**config.mk**
```make
export PLATFORM = ihp-sg13g2
export DESIGN_NAME = ifetch_flat
export DESIGN_NICKNAME = d
export VERILOG_FILES = /design/src/rtl/ifetch_if.sv /design/src/rtl/ifetch.sv /design/src/flat_wrapper.sv
export SDC_FILE = /design/constraint.sdc
export NUM_CORES = 1
export LEC_CHECK = 0
export BUFFER_PORTS_ARGS = -buffer_cell sg13g2_buf_2
export CORE_MARGIN = 20
export CORE_UTILIZATION = 54
export DETAILED_ROUTE_END_ITERATION = 16
export GPL_TIMING_DRIVEN = 0
export HOLD_SLACK_MARGIN = 0.06
export PLACE_DENSITY_LB_ADDON = 0.12
export SLEW_MARGIN = 10
export SYNTH_ARGS = -nofsm -noshare
export SYNTH_HDL_FRONTEND = slang
export SYNTH_SLANG_ARGS = --single-unit
```
**constraint.sdc**
```tcl
create_clock -name clk -period 5.1 [get_ports clk]
set_clock_uncertainty 0.1 [all_clocks]
set_input_delay 0 -clock clk [delete_from_list [all_inputs] [get_ports clk]]
set_output_delay 0 -clock clk [all_outputs]
set_load 0.005 [all_outputs]
```
**src/rtl/ifetch_if.sv**
```systemverilog
// ifetch_if: instruction-memory fetch channel.
// The fetch stage (master) holds req with a stable addr until ack; the
// memory (slave) returns rdata together with ack, possibly in the same cycle.
interface ifetch_if;
    logic        req;
    logic [31:0] addr;
    logic        ack;
    logic [31:0] rdata;

    modport master (output req, output addr, input ack, input rdata);
    modport slave  (input req, input addr, output ack, output rdata);
endinterface

```
**src/rtl/ifetch.sv**
```systemverilog
// ifetch: program counter, instruction fetch and IF/ID pipeline register.
// A one-entry hold buffer absorbs a decode stall that lands on a fetch
// response; MEM-stage redirects retarget the PC.
// Build option IFETCH_FLUSH_EN: a redirect also squashes IF/ID, the hold
// buffer and any in-flight response (the latter via the DROP state).
// Without it, everything already fetched is delivered and only the fetch
// stream is retargeted.
//
// state | meaning
// FETCH | request outstanding at faddr
// HOLD  | response parked in hbuf while decode stalls, no request
// DROP  | wrong-path request still outstanding, its data is discarded
module ifetch #(
    parameter logic [31:0] RESET_PC = 32'h0000_0000,
    parameter logic [31:0] NOP_INSN = 32'h0000_0000
) (
    input  logic            clk,
    input  logic            rst,
    input  logic            ID_stall,
    input  logic            MEM_pcsrc,
    input  logic [31:0]     MEM_target,
    ifetch_if.master        imem,
    output logic [31:0]     ID_ir,
    output logic [31:0]     ID_npc
);
    typedef enum logic [1:0] {FETCH, HOLD, DROP} state_t;

    state_t      state, state_nxt;
    logic [31:0] pc, pc_nxt;
    logic [31:0] faddr, faddr_nxt;
    logic [31:0] hbuf_ir, hbuf_ir_nxt;
    logic [31:0] hbuf_npc, hbuf_npc_nxt;
    logic [31:0] ir_nxt, npc_nxt;
    logic [31:0] faddr_inc, seq_addr, target;
    logic        got;

    assign imem.req  = (state != HOLD) && !rst;
    assign imem.addr = faddr;

    // No request is issued in HOLD, so a stray ack there is ignored.
    assign got       = imem.ack && (state != HOLD);
    assign faddr_inc = faddr + 32'd4;
    assign target    = MEM_target & 32'hFFFF_FFFC;

`ifdef IFETCH_FLUSH_EN
    assign seq_addr = faddr_inc;
`else
    // pend marks a redirect that arrived while a fetch was in flight: the
    // response is still delivered, then fetching resumes at the saved pc.
    logic pend, pend_nxt;
    assign seq_addr = pend ? pc : faddr_inc;
`endif

    // Next-state, fetch-address and IF/ID update; redirect overrides last.
    always_comb begin
        state_nxt    = state;
        pc_nxt       = pc;
        faddr_nxt    = faddr;
        hbuf_ir_nxt  = hbuf_ir;
        hbuf_npc_nxt = hbuf_npc;
        ir_nxt       = ID_ir;
        npc_nxt      = ID_npc;
`ifndef IFETCH_FLUSH_EN
        pend_nxt     = pend;
`endif
        case (state)
            FETCH: begin
                if (got) begin
                    faddr_nxt = seq_addr;
                    pc_nxt    = seq_addr;
`ifndef IFETCH_FLUSH_EN
                    pend_nxt  = 1'b0;
`endif
                    if (ID_stall) begin
                        hbuf_ir_nxt  = imem.rdata;
                        hbuf_npc_nxt = faddr_inc;
                        state_nxt    = HOLD;
                    end else begin
                        ir_nxt  = imem.rdata;
                        npc_nxt = faddr_inc;
                    end
                end else if (!ID_stall) begin
                    ir_nxt = NOP_INSN;
                end
            end
            HOLD: begin
                if (!ID_stall) begin
                    ir_nxt    = hbuf_ir;
                    npc_nxt   = hbuf_npc;
                    state_nxt = FETCH;
                end
            end
            DROP: begin
                if (got) begin
                    faddr_nxt = pc;
                    state_nxt = FETCH;
                end
                if (!ID_stall) begin
                    ir_nxt = NOP_INSN;
                end
            end
            default: state_nxt = FETCH;
        endcase

        if (MEM_pcsrc) begin
            pc_nxt = target;
`ifdef IFETCH_FLUSH_EN
            // Squash wins over a stall; ID_npc keeps its value under the bubble.
            ir_nxt  = NOP_INSN;
            npc_nxt = ID_npc;
            if (state == HOLD || got) begin
                faddr_nxt = target;
                state_nxt = FETCH;
            end else begin
                state_nxt = DROP;
            end
`else
            if (state == HOLD || got) begin
                faddr_nxt = target;
                pend_nxt  = 1'b0;
            end else begin
                pend_nxt  = 1'b1;
            end
`endif
        end
    end

    // State, PC, hold buffer and IF/ID registers.
    always_ff @(posedge clk or posedge rst) begin
        if (rst) begin
            state    <= FETCH;
            pc       <= RESET_PC;
            faddr    <= RESET_PC;
            hbuf_ir  <= NOP_INSN;
            hbuf_npc <= 32'h0;
            ID_ir    <= NOP_INSN;
            ID_npc   <= 32'h0;
`ifndef IFETCH_FLUSH_EN
            pend     <= 1'b0;
`endif
        end else begin
            state    <= state_nxt;
            pc       <= pc_nxt;
            faddr    <= faddr_nxt;
            hbuf_ir  <= hbuf_ir_nxt;
            hbuf_npc <= hbuf_npc_nxt;
            ID_ir    <= ir_nxt;
            ID_npc   <= npc_nxt;
`ifndef IFETCH_FLUSH_EN
            pend     <= pend_nxt;
`endif
        end
    end
endmodule

```
**src/flat_wrapper.sv**
```systemverilog
// flat-port wrapper written by rule: the top's interface ports become plain ports
module ifetch_flat 
#(
    parameter logic [31:0] RESET_PC = 32'h0000_0000,
    parameter logic [31:0] NOP_INSN = 32'h0000_0000
)
  (clk, rst, ID_stall, MEM_pcsrc, MEM_target, ID_ir, ID_npc, imem_req, imem_addr, imem_ack, imem_rdata);
  ifetch_if imem_i ();
  input  logic clk;
  input  logic rst;
  input  logic ID_stall;
  input  logic MEM_pcsrc;
  input  logic [31:0] MEM_target;
  output logic [31:0] ID_ir;
  output logic [31:0] ID_npc;
  output wire logic [$bits(imem_i.req)-1:0] imem_req;
  output wire logic [$bits(imem_i.addr)-1:0] imem_addr;
  input wire logic [$bits(imem_i.ack)-1:0] imem_ack;
  input wire logic [$bits(imem_i.rdata)-1:0] imem_rdata;
  assign imem_req = imem_i.req;
  assign imem_addr = imem_i.addr;
  assign imem_i.ack = imem_ack;
  assign imem_i.rdata = imem_rdata;
  ifetch #(.RESET_PC(RESET_PC), .NOP_INSN(NOP_INSN)) u_core (.clk(clk), .rst(rst), .ID_stall(ID_stall), .MEM_pcsrc(MEM_pcsrc), .MEM_target(MEM_target), .imem(imem_i), .ID_ir(ID_ir), .ID_npc(ID_npc));
endmodule
```
==> results of run 1 <==
flip-flops by register name, summed over array words and instances (netlist names):
| register | flops |
|---|---|
| u_core.ID_ir | 32 |
| u_core.ID_npc | 32 |
| u_core.hbuf_ir | 32 |
| u_core.hbuf_npc | 32 |
| u_core.imem.addr | 32 |
| u_core.pc | 32 |
| u_core.pend | 1 |
| u_core.state | 1 |
cell usage after synthesis:
master	count	area share
nor4_2	2	0.0024
a22oi_1	26	0.015
nor4_1	12	0.0071
nand2b_1	9	0.0045
nand3b_1	2	0.0014
nand2_2	1	0.00059
mux2_2	1	0.0011
xor2_1	8	0.0063
and3_1	48	0.033
buf_8	3	0.0039
or2_2	1	0.00059
nor2_1	40	0.016
buf_2	7	0.0035
buf_1	102	0.040
mux2_1	58	0.057
nor3_1	27	0.013
o21ai_1	145	0.072
nand2_1	128	0.051
or4_2	2	0.0018
inv_1	21	0.0062
nand3_1	43	0.021
dfrbpq_1	194	0.52
and2_1	14	0.0069
or4_1	7	0.0055
a21o_1	11	0.0076
a221oi_1	13	0.010
xnor2_1	18	0.014
and4_1	5	0.0040
or2_1	4	0.0020
nand4_1	31	0.018
nor2b_1	20	0.0099
or3_1	6	0.0042
buf_4	2	0.0016
nor2_2	1	0.00059
a21oi_1	74	0.037
metrics by stage:
stage	power (W)	cells	hold slack, ns	cell area, um^2	setup slack (ns)
finish	0.00458	1481	0.0571	23200	2.86
global route	0.00473	1481	0.0704	23200	2.71
CTS	0.00458	1481	0.0610	23200	2.87
detailed placement	0.00314	1361	0.0608	20600	3.11
global placement	0.00312	1247	0.0564	19800	0.0747
floorplan	0.00286	1086	-0.0749	18300	1.50
layout make-up:
class | instances | area share
Timing Repair Buffer | 344 | 0.147
Clock buffer | 49 | 0.0647
Sequential cell | 194 | 0.409
Inverter | 21 | 0.00492
Buffer | 114 | 0.0389
Clock inverter | 2 | 0.000468
Multi-Input combinational cell | 757 | 0.335
worst max-delay path: stages, from the launching register on:
cell	delay [ns]
dfrbpq_1	0.19
buf_4	0.10
buf_1	0.17
nand4_1	0.12
buf_2	0.15
nor2_2	0.12
buf_1	0.24
nand3_1	0.11
buf_1	0.18
o21ai_1	0.12
a221oi_1	0.09
dlygate4sd3_1	0.43
metal layers:
| metal | global-route usage | up-vias |
|---|---|---|
| Metal1 | - | 4785 |
| Metal2 | 0.322 | 4765 |
| Metal3 | 0.206 | 492 |
| Metal4 | 0.0132 | 2 |
| Metal5 | 0 | - |
where the power goes:
| part | switching, W | total (W) | internal, W |
|---|---|---|---|
| Sequential | 0.0000989 | 0.00248 | 0.00239 |
| Clock | 0.000475 | 0.00141 | 0.000932 |
| Combinational | 0.000377 | 0.000691 | 0.000314 |
kinds of logic (layout without fill, tap and decap cells):
logic type / after synthesis / in the layout / synth area share
AOI/OAI and AO/OA: 269 / 269 / 0.142
buffers and inverters: 135 / 530 / 0.0556
and+or+nand+nor: 403 / 403 / 0.204
DFF: 194 / 194 / 0.519
xor gates and xnor gates: 26 / 26 / 0.0206
muxes: 59 / 59 / 0.0586
final timing paths:
kind	endpoint	startpoint	slack (ns)
hold / removal	imem_req	rst	0.06
setup / recovery	u_core.imem.addr[30]$_DFF_PP0_	u_core.imem.addr[2]$_DFF_PP0_	2.86
setup reg to reg	u_core.imem.addr[30]$_DFF_PP0_	u_core.imem.addr[2]$_DFF_PP0_	2.86
hold reg to reg	u_core.ID_npc[2]$_DFFE_PP0P_	u_core.ID_npc[2]$_DFFE_PP0P_	0.18
min in group asynchronous	u_core.hbuf_ir[19]$_DFFE_PP0P_	rst	0.08
max in group asynchronous	u_core.imem.addr[5]$_DFF_PP0_	rst	4.09
layout by cell type (no fill, tap or decap), types with 5 or more instances in the layout:
| cell type | netlist | final |
|---|---|---|
| nand4_1 | 31 | 31 |
| or4_1 | 7 | 7 |
| xnor2_1 | 18 | 18 |
| nor3_1 | 27 | 27 |
| a22oi_1 | 26 | 26 |
| and2_1 | 14 | 14 |
| xor2_1 | 8 | 8 |
| o21ai_1 | 145 | 145 |
| or3_1 | 6 | 6 |
| a21o_1 | 11 | 11 |
| dlygate4sd3_1 | 0 | 69 |
| and3_1 | 48 | 48 |
| buf_16 | 0 | 16 |
| nand2_1 | 128 | 128 |
| nor2b_1 | 20 | 20 |
| a221oi_1 | 13 | 13 |
| buf_2 | 7 | 168 |
| buf_1 | 102 | 216 |
| and4_1 | 5 | 5 |
| mux2_1 | 58 | 58 |
| nor2_1 | 40 | 40 |
| a21oi_1 | 74 | 74 |
| buf_8 | 3 | 36 |
| inv_1 | 21 | 23 |
| nand2b_1 | 9 | 9 |
| nor4_1 | 12 | 12 |
| dfrbpq_1 | 194 | 194 |
| nand3_1 | 43 | 43 |
what timing repair did:
action | in CTS | in global routing
hold buffers | 69 | 0
endpoints found under the hold margin | 128 | 0
resized for setup | 0 | 0
==> summary.md, run 1 <==
| Metric | Value |
|---|---|
| Status | complete, but fails checks |
| Failing checks | fanout limit |
| Die H | roughly 220 um |
| Slew Limit Fails | 0 |
| Req. time, crit path | 5.26 ns |
| IO Count | approximately 170 |
| Wire length per cell | 34.1 um |
| YS warnings | 1 |
| Hold path cells | 3 |
| Gr ovfl total | 0 |
| FP Rows | 48 |
| Top Metal Used | Metal5 |
| CP endpoint kind | register |
| Worst Path Max Fanout | 8 |
| Maximum clock rate | between 0.4 and 0.5 GHz |
| Netlist cell types | 35 |
| Minimum clock period | roughly 2.2 ns |
| Layout area overhead | 26.9% |
| Worst VDD drop | between 0.003 and 0.004 V |
| Max-fanout violation count | 1 |
| CTS buffer count | 49 |
| Mapped Area | approximately 18,000 um^2 |
| CTS Sinks | 194 |
| Fin nets | approximately 1,600 |
| Synth Register Bits | 194 |
| Aggregate routed wire length | 50,600 um |
| Final setup fails | 0 |
| Sequential cell area | around 9500 um^2 |
| Syn Inst Count | roughly 1,100 |
| Die area | 50,200 um^2 |
| DIE WIDTH | approximately 220 um |
| Wire length on Metal3 | about 23,000 um |
| Remaining DRCs | 0 |
| Leakage Power | roughly 800 nW |
| Tap Cells | 0 |
| Max-cap viol count | 0 |
| Syn_nets | 1,155 |
| Final core occ | 0.697 |
| Slew @ Worst Pin | between 0.5 and 0.6 ns |
| TritonRoute pass-1 iters | 5 |
| CTS Buffer Depth | 3 |
| GP Congestion | roughly 0.58 |
| Rel. slew slack | 0.764 |
| Total number of vias | roughly 10,000 |
| Vias in the first global route | about 10,000 |
| Initial antenna violation count | 0 |
| Worst hold path type | input pin to output pin |
| Core Box Area | about 33,000 um^2 |
| CTS Root Buffer Type | buf_8 |
| Setup TNS | 0 ns |
| Ant diodes | 0 |
| Endpoints failing hold | 0 |
| Drt initial violations | roughly 690 |
| CTS tree | done |
| First-pass GRT wire length | 75,400 um |
| H-tree levels | 5 |
| R2r worst-path depth | 11 |
| Post-detail-place hpwl | 38,800 um |
| Worst EP arrival | around 2.4 ns |
| WL Metal2 | ~24,000 um |
| Syn avg cell area | about 17 um^2 |
| Clock transition at path regs | approximately 0.030 ns |
| Seq/Total Area, Yosys | 0.519 |
| Clk Latency, worst-skew pair | between 0.3 and 0.4 ns |
| # Post-CTS Setup Buffers | 0 |
| Drt via density | 6.78 |
| Area of the multi-input gates | slightly below 8000 um^2 |
| Routed Metal4 length | approximately 4000 um |
| Routed Antenna Nets | 0 |
| Gr usage total | 0.132 |
| Fraction of layout cells with a size suffix above 1 | 0.155 |
| Power per standard cell area | around 200 nW/um^2 |
| Initial Util | 0.549 |
| Unrepaired setup endpoints after global routing | false |
| Critical Setup Path Class | register to register |
| Fillcell total | 1,564 |
| Crit path launch type | register |
| Largest net degree at the start of global routing | 17 |
| Port Buffers | between 150 and 200 |
| Tcrit/Tclk final | 0.440 |
(Power assumes the default switching activity.)
==> run 2: changes to the inputs <==
CORE_UTILIZATION = 52   (was 54)
clock period = 1.9 ns   (was 5.1 ns; I/O delays follow)
==> run 2 against run 1 <==
  * The flow still finishes with violations (fanout limit)
  * Global-route usage decreased by 0.19 points
  * Sequential power grew to 2.7 times the previous value
  * Register-to-register slack got worse by 2.8 ns
  * Via count about the same
  * Sequential share of layout area fell by 0.38 points
  * Highest routed layer unchanged
  * Hold slack improved by 0.019 ns
  * Combinational power grew to 2.7 times the previous value
  * Die area up 3.2%
  * Critical path type unchanged
  * Largest power group unchanged
  * Sequential cell count stayed put
  * Clock power grew to 2.7 times the previous value
  * Fmax up 23%
==> summary.md, run 2 (synthesized netlist as in run 1, its figures left out) <==
| Metric | Value |
|---|---|
| Max-cap viol count | 0 (unchanged) |
| Layout area overhead | 28.1% (was 26.9%) |
| Post-Place Worst Slack | -0.0875 ns (was 3.11 ns) |
| Part of the power in registers | 0.541 (was 0.542) |
| CP startpoint | u_core.pend$_DFFE_PP0P_ (was u_core.imem.addr[2]$_DFF_PP0_) |
| FP Rows | 48 (unchanged) |
| Commonest non-fill, non-tap cell in the layout | buf_1 (unchanged) |
| TritonRoute pass-1 iters | 5 (unchanged) |
| Worst setup endpoint | u_core.pc[4]$_DFFE_PP0P_ (was u_core.imem.addr[30]$_DFF_PP0_) |
| Worst Hold Margin | 0.0763 ns (was 0.0571 ns) |
| R2r setup slk | 0.08 ns (was 2.86 ns) |
| Initial Util | 0.539 (was 0.549) |
| GP Congestion | 0.518 (was 0.575) |
| Final WS setup | 0.0760 ns (was 2.86 ns) |
| Gate power share | 0.151 (about the same) |
| Endpoints failing hold | 0 (unchanged) |
| CTS Root Buffer Type | buf_8 (unchanged) |
| R2r worst-path depth | 10 (was 11) |
| Slew Limit Fails | 0 (unchanged) |
| Port Buffers | 161 (unchanged) |
| Unrepaired setup endpoints after global routing | false (unchanged) |
| Drt via density | 6.73 (was 6.78) |
| Crit path launch type | register (unchanged) |
| Gr usage total | 0.130 (was 0.132) |
| Cell internal pwr | 0.00975 W (was 0.00363 W) |
| Slew @ Worst Pin | 0.367 ns (was 0.593 ns) |
| Aggregate routed wire length | 51,500 um (was 50,600 um) |
| Switching pwr | 0.00258 W (was 0.000951 W) |
| Critical Setup Path Class | register to register (unchanged) |
| Clock share of power | 0.308 (was 0.307) |
| Switch share | 0.209 (was 0.207) |
| Rel. slew slack | 0.854 (was 0.764) |
| Maximum clock rate | 0.548 GHz (was 0.446 GHz) |
| First-pass GRT wire length | 75,800 um (was 75,400 um) |
| Clk Latency, worst-skew pair | 0.38 ns (about the same) |
| Total number of vias | 10,000 (about the same) |
| Commonest cells after routing, fill and taps aside | 203 x buf_1, 194 x dfrbpq_1, 186 x buf_2, 145 x o21ai_1, 126 x nand2_1 (was 216 x buf_1, 194 x dfrbpq_1, 168 x buf_2, 145 x o21ai_1, 128 x nand2_1) |
| Remaining DRCs | 0 (unchanged) |
| Die area | 51,800 um^2 (was 50,200 um^2) |
| DIE WIDTH | 228 um (was 224 um) |
| Req. time, crit path | 2.06 ns (was 5.26 ns) |
| Initial antenna violation count | 0 (unchanged) |
| Final setup fails | 0 (unchanged) |
| Wire length per cell | 34.5 um (was 34.1 um) |
| Leakage Power | 826 nW (was 803 nW) |
| Post-detail-place hpwl | 38,900 um (was 38,800 um) |
| Worst EP arrival | 1.98 ns (was 2.40 ns) |
| Power Total | 0.0123 W (was 0.00458 W) |
| Core Box Area | 34,000 um^2 (was 33,400 um^2) |
| Fin nets | 1,560 (was 1,550) |
| Drt initial violations | 719 (was 689) |
| Worst VDD drop | 0.0168 V (was 0.00334 V) |
| Grt Metal3 use | 0.199 (was 0.206) |
| Status | complete, but fails checks (unchanged) |
| Ant diodes | 0 (unchanged) |
| Worst Path Max Fanout | 8 (unchanged) |
| Metal4 GRT Util | 0.0145 (was 0.0132) |
| GR peak layer | Metal2 (unchanged) |
| CTS Buffer Depth | 3 (unchanged) |
| GR Util Metal2 | 0.320 (was 0.322) |
| H-tree levels | 5 (unchanged) |
| Reg2reg end | u_core.pc[4]$_DFFE_PP0P_ (was u_core.imem.addr[30]$_DFF_PP0_) |
| Tcrit/Tclk final | 0.960 (was 0.440) |
| CTS Sinks | 194 (unchanged) |
| Die H | 228 um (was 224 um) |
| Tap Cells | 0 (unchanged) |
| IO Count | 166 (unchanged) |
| Power per standard cell area | 526 nW/um^2 (was 197 nW/um^2) |
| Clock transition at path regs | 0.03 ns (about the same) |
| Fraction of layout cells with a size suffix above 1 | 0.174 (was 0.155) |
| Failing checks | fanout limit (unchanged) |
| Max-fanout violation count | 1 (unchanged) |
| CTS tree | done (unchanged) |
| CTS buffer count | 49 (unchanged) |
| Largest net degree at the start of global routing | 17 (unchanged) |
| Worst hold path type | input pin to register (was input pin to output pin) |
| CP endpoint kind | register (unchanged) |
| Gr ovfl total | 0 (unchanged) |
| Fillcell total | 1,625 (was 1,564) |
| Setup TNS | 0 ns (unchanged) |
| Minimum clock period | 1.82 ns (was 2.24 ns) |
| Vias in the first global route | 10,000 (about the same) |
| Routed Antenna Nets | 0 (unchanged) |
| RR Startpoint | u_core.pend$_DFFE_PP0P_ (was u_core.imem.addr[2]$_DFF_PP0_) |
[run 2: what timing repair did]
| item | in CTS | in global routing |
|---|---|---|
| resized for setup | 6 | 17 |
| hold buffers | 68 | 4 |
| endpoints found under the hold margin | 127 | 4 |
| gates cloned | 0 | 0 |
| setup buffers | 1 | 7 |
| pin swaps | 4 | 5 |
| endpoints found under the setup margin | 19 | 75 |
[run 2: worst max-delay path: stages (launching register included)]
cell      delay, ns
dfrbpq_1       0.17
buf_1          0.11
buf_2          0.17
inv_1          0.13
nand2_1        0.06
buf_1          0.11
buf_1          0.21
buf_1          0.19
buf_2          0.20
o21ai_1        0.11
mux2_1         0.13
[run 2: cell type report]
| class | instances | area, um^2 | area share |
|---|---|---|---|
| plain buffers | 114 | 904 | 0.0385 |
| clock buffers | 49 | 1500 | 0.0641 |
| clock inverters | 2 | 10.9 | 0.000464 |
| inverters | 21 | 120 | 0.00510 |
| multi-input cells | 757 | 7850 | 0.334 |
| flip-flops and latches | 194 | 9500 | 0.405 |
| repair buffers | 354 | 3570 | 0.152 |
[run 2: stage by stage]
step           instance area, um^2  std cells  utilization
3_3_place_gp                 19800       1247        0.582
6_report                     23500       1491        0.691
2_1_floorplan                18300       1086            -
5_1_grt                      23500       1491        0.691
3_5_place_dp                 20600       1359        0.606
4_1_cts                      23300       1479        0.685
[run 2: how the worst min path moves through the flow]
stage / from / cells past startpoint / slack [ns] / to
floorplan: rst / 1 / -0.07 / imem_req
global placement: MEM_target[7] / 3 / 0.07 / u_core.imem.addr[7]$_DFF_PP0_
detailed placement: MEM_target[7] / 3 / 0.07 / u_core.imem.addr[7]$_DFF_PP0_
CTS: imem_rdata[22] / 3 / 0.07 / u_core.hbuf_ir[22]$_DFFE_PP0P_
global route: MEM_target[27] / 4 / 0.06 / u_core.imem.addr[27]$_DFF_PP0_
finish: MEM_target[7] / 4 / 0.08 / u_core.imem.addr[7]$_DFF_PP0_
[run 2: power groups by stage]
stage / clock network, W / registers (W) / logic, W
after floorplan: 0 / 0.00665 / 0.000959
after global placement: 0 / 0.00669 / 0.00162
after detailed placement: 0 / 0.00670 / 0.00172
after CTS: 0.00378 / 0.00666 / 0.00184
after global routing: 0.00396 / 0.00672 / 0.00204
final: 0.00380 / 0.00667 / 0.00186
[run 2: routing by layer]
metal,routed length (um),vias to the layer above
Metal5,14,-
Metal3,22600,476
Metal4,3880,8
Metal1,-,4803
Metal2,24900,4747
==> run 3: changes to the inputs <==
REMOVE_ABC_BUFFERS = 1   (was default)
==> run 3 against run 2 <==
  * The run still ends with fanout limit unresolved
  * Global-route usage down 1.1 points
  * Combinational power is 6% lower
  * Via count is 3.4% lower
  * Cell count decreased by 3.1%
==> summary.md, run 3 (synthesized netlist as in run 1, its figures left out) <==
| Metric | Value |
|---|---|
| Non-Filler Instances | 1,445 (was 1,491) |
| Gr ovfl total | 0 (unchanged) |
| Wire length per cell | 32.6 um (was 34.5 um) |
| Crit path buffers/inverters | 1 (was 7) |
| Hold path cells | 3 (was 4) |
| Leakage Power | 843 nW (was 826 nW) |
| Clock transition at path regs | 0.03 ns (about the same) |
| Critical-path top delay cell | nand4_1 (was buf_1) |
| Drt initial violations | 564 (was 719) |
| Remaining DRCs | 0 (unchanged) |
| Wire length on Metal3 | 21,700 um (was 22,600 um) |
| Minimum clock period | 1.85 ns (was 1.82 ns) |
| TritonRoute pass-1 iters | 5 (unchanged) |
| Drt via density | 6.70 (was 6.73) |
| Routed Metal4 length | 2440 um (was 3880 um) |
| Top Metal Used | Metal5 (unchanged) |
| Maximum clock rate | 0.541 GHz (was 0.548 GHz) |
| CTS Root Buffer Type | buf_8 (unchanged) |
| Die H | 228 um (unchanged) |
| Power per standard cell area | 526 nW/um^2 (about the same) |
| Worst VDD drop | 0.00992 V (was 0.0168 V) |
| Final setup fails | 0 (unchanged) |
| CTS tree | done (unchanged) |
| Top delay family on crit path | simple AND/OR/NAND/NOR gates (was buffers and inverters) |
| R2r setup slk | 0.05 ns (was 0.08 ns) |
| Max-fanout violation count | 1 (unchanged) |
| R2r worst-path depth | 6 (was 10) |
| Worst hold path type | input pin to output pin (was input pin to register) |
| Rel. slew slack | 0.832 (was 0.854) |
| Ant diodes | 0 (unchanged) |
| Fin nets | 1,514 (was 1,560) |
| FP Rows | 48 (unchanged) |
| Worst Path Max Fanout | 6 (was 8) |
| CP endpoint kind | register (unchanged) |
| Critical path's largest stage delay | 0.41 ns (was 0.21 ns) |
| Post-Place Worst Slack | -0.641 ns (was -0.0875 ns) |
| CP cell instances | nand4_1, or4_2, nor4_2, buf_2, xnor2_1, o21ai_1 (was buf_1, buf_2, inv_1, nand2_1, buf_1, buf_1, buf_1, buf_2, o21ai_1, mux2_1) |
| CTS Sinks | 194 (unchanged) |
| Final WS setup | 0.0512 ns (was 0.0760 ns) |
| Clk Latency, worst-skew pair | 0.38 ns (about the same) |
| Worst EP arrival | 2.00 ns (was 1.98 ns) |
| H-tree levels | 5 (unchanged) |
| IO Count | 166 (unchanged) |
| CTS Buffer Depth | 3 (unchanged) |
| Max-cap viol count | 0 (unchanged) |
| Slew @ Worst Pin | 0.422 ns (was 0.367 ns) |
| RR Startpoint | u_core.imem.addr[9]$_DFF_PP0_ (was u_core.pend$_DFFE_PP0P_) |
| Tcrit/Tclk final | 0.973 (was 0.960) |
| Layout area overhead | 26.9% (was 28.1%) |
| Largest net degree at the start of global routing | 17 (unchanged) |
| Vias in the first global route | 9,754 (was 10,000) |
| WL Metal2 | 22,900 um (was 24,900 um) |
| DIE WIDTH | 228 um (unchanged) |
| Fillcell total | 1,609 (was 1,625) |
| Port Buffers | 163 (was 161) |
| Worst hold endpoint | imem_req (was u_core.imem.addr[7]$_DFF_PP0_) |
| Post-detail-place hpwl | 35,000 um (was 38,900 um) |
| Die area | 51,800 um^2 (unchanged) |
| Initial antenna violation count | 0 (unchanged) |
| Req. time, crit path | 2.05 ns (was 2.06 ns) |
| Commonest cells after routing, fill and taps aside | 194 x buf_2, 194 x dfrbpq_1, 145 x o21ai_1, 132 x buf_1, 125 x nand2_1 (was 203 x buf_1, 194 x dfrbpq_1, 186 x buf_2, 145 x o21ai_1, 126 x nand2_1) |
| Setup TNS | 0 ns (unchanged) |
| Crit path launch type | register (unchanged) |
| Fraction of layout cells with a size suffix above 1 | 0.199 (was 0.174) |
| Initial Util | 0.539 (unchanged) |
| First-pass GRT wire length | 70,700 um (was 75,800 um) |
| Gr usage total | 0.119 (was 0.130) |
| Tap Cells | 0 (unchanged) |
| Reg2reg end | u_core.pc[25]$_DFFE_PP0P_ (was u_core.pc[4]$_DFFE_PP0P_) |
| GP Congestion | 0.524 (was 0.518) |
| Status | complete, but fails checks (unchanged) |
| Critical Setup Path Class | register to register (unchanged) |
| Placed cells | 1,301 (was 1,359) |
| Core Box Area | 34,000 um^2 (unchanged) |
| Aggregate routed wire length | 47,100 um (was 51,500 um) |
| Total number of vias | 9,688 (was 10,000) |
| Failing checks | fanout limit (unchanged) |
| CTS buffer count | 49 (unchanged) |
| Slew Limit Fails | 0 (unchanged) |
| Hold_sp | rst (was MEM_target[7]) |
| Endpoints failing hold | 0 (unchanged) |
| Routed Antenna Nets | 0 (unchanged) |
==> run 3: cell count changes in the layout (fill, tap and decap cells not counted), sizes merged <==
cell | previous run | this run
buf | 445 | 397
dlygate4sd3 | 72 | 74
==> run 3: metrics by stage <==
stage               total power, W  hold slack (ns)  cell area [um^2]   util
finish                      0.0122           0.0622             23200  0.684
detailed placement         0.00831           0.0588             20100  0.592
global route                0.0127           0.0664             23200  0.684
global placement           0.00829           0.0561             18900  0.556
floorplan                  0.00756          -0.0749             17400      -
CTS                         0.0122           0.0600             23000  0.678
==> run 3: final cells by class <==
class                      instances  area, um^2  area share
clock buffer                      49        1500      0.0647
clock inverter                     2        10.9    0.000468
inverter                          21         116     0.00499
multi-input combinational        757        7870       0.338
sequential                       194        9500       0.409
timing repair buffer             422        4250       0.183
==> run 3: what timing repair did <==
action | 4_1_cts | 5_1_grt
endpoints found under the hold margin | 127 | 0
setup buffers | 8 | 15
endpoints found under the setup margin | 175 | 81
pin swaps | 7 | 10
gates resized for setup | 49 | 20
hold buffers | 74 | 0
==> run 3: how the worst max path moves through the flow <==
stage | from | depth (start not counted) | slack (ns) | endpoint
floorplan | rst | 1 | -1.70 | u_core.ID_ir[0]$_DFFE_PP0P_
global placement | u_core.state[0]$_DFFE_PP0P_ | 5 | -3.80 | u_core.imem.addr[30]$_DFF_PP0_
detailed placement | u_core.state[0]$_DFFE_PP0P_ | 12 | -0.64 | u_core.hbuf_npc[31]$_DFFE_PP0P_
CTS | u_core.state[0]$_DFFE_PP0P_ | 12 | 0.005 | u_core.imem.addr[15]$_DFF_PP0_
global route | u_core.imem.addr[9]$_DFF_PP0_ | 6 | -0.009 | u_core.pc[25]$_DFFE_PP0P_
finish | u_core.imem.addr[9]$_DFF_PP0_ | 6 | 0.05 | u_core.pc[25]$_DFFE_PP0P_
==> run 3: power by group <==
part	internal (W)	switching, W
Combinational	0.000812	0.000926
Clock	0.00250	0.00128
Sequential	0.00640	0.000298
==> run 3: worst register-to-register path: stages (launching register included) <==
cell	delay (ns)
dfrbpq_1	0.28
nand4_1	0.41
or4_2	0.38
nor4_2	0.16
buf_2	0.14
xnor2_1	0.16
o21ai_1	0.11
==> run 3: routing by layer <==
| layer | global-route usage | up-vias |
|---|---|---|
| Metal1 | - | 4717 |
| Metal2 | 0.286 | 4612 |
| Metal3 | 0.194 | 349 |
| Metal4 | 0.00578 | 10 |
| Metal5 | 0 | - |
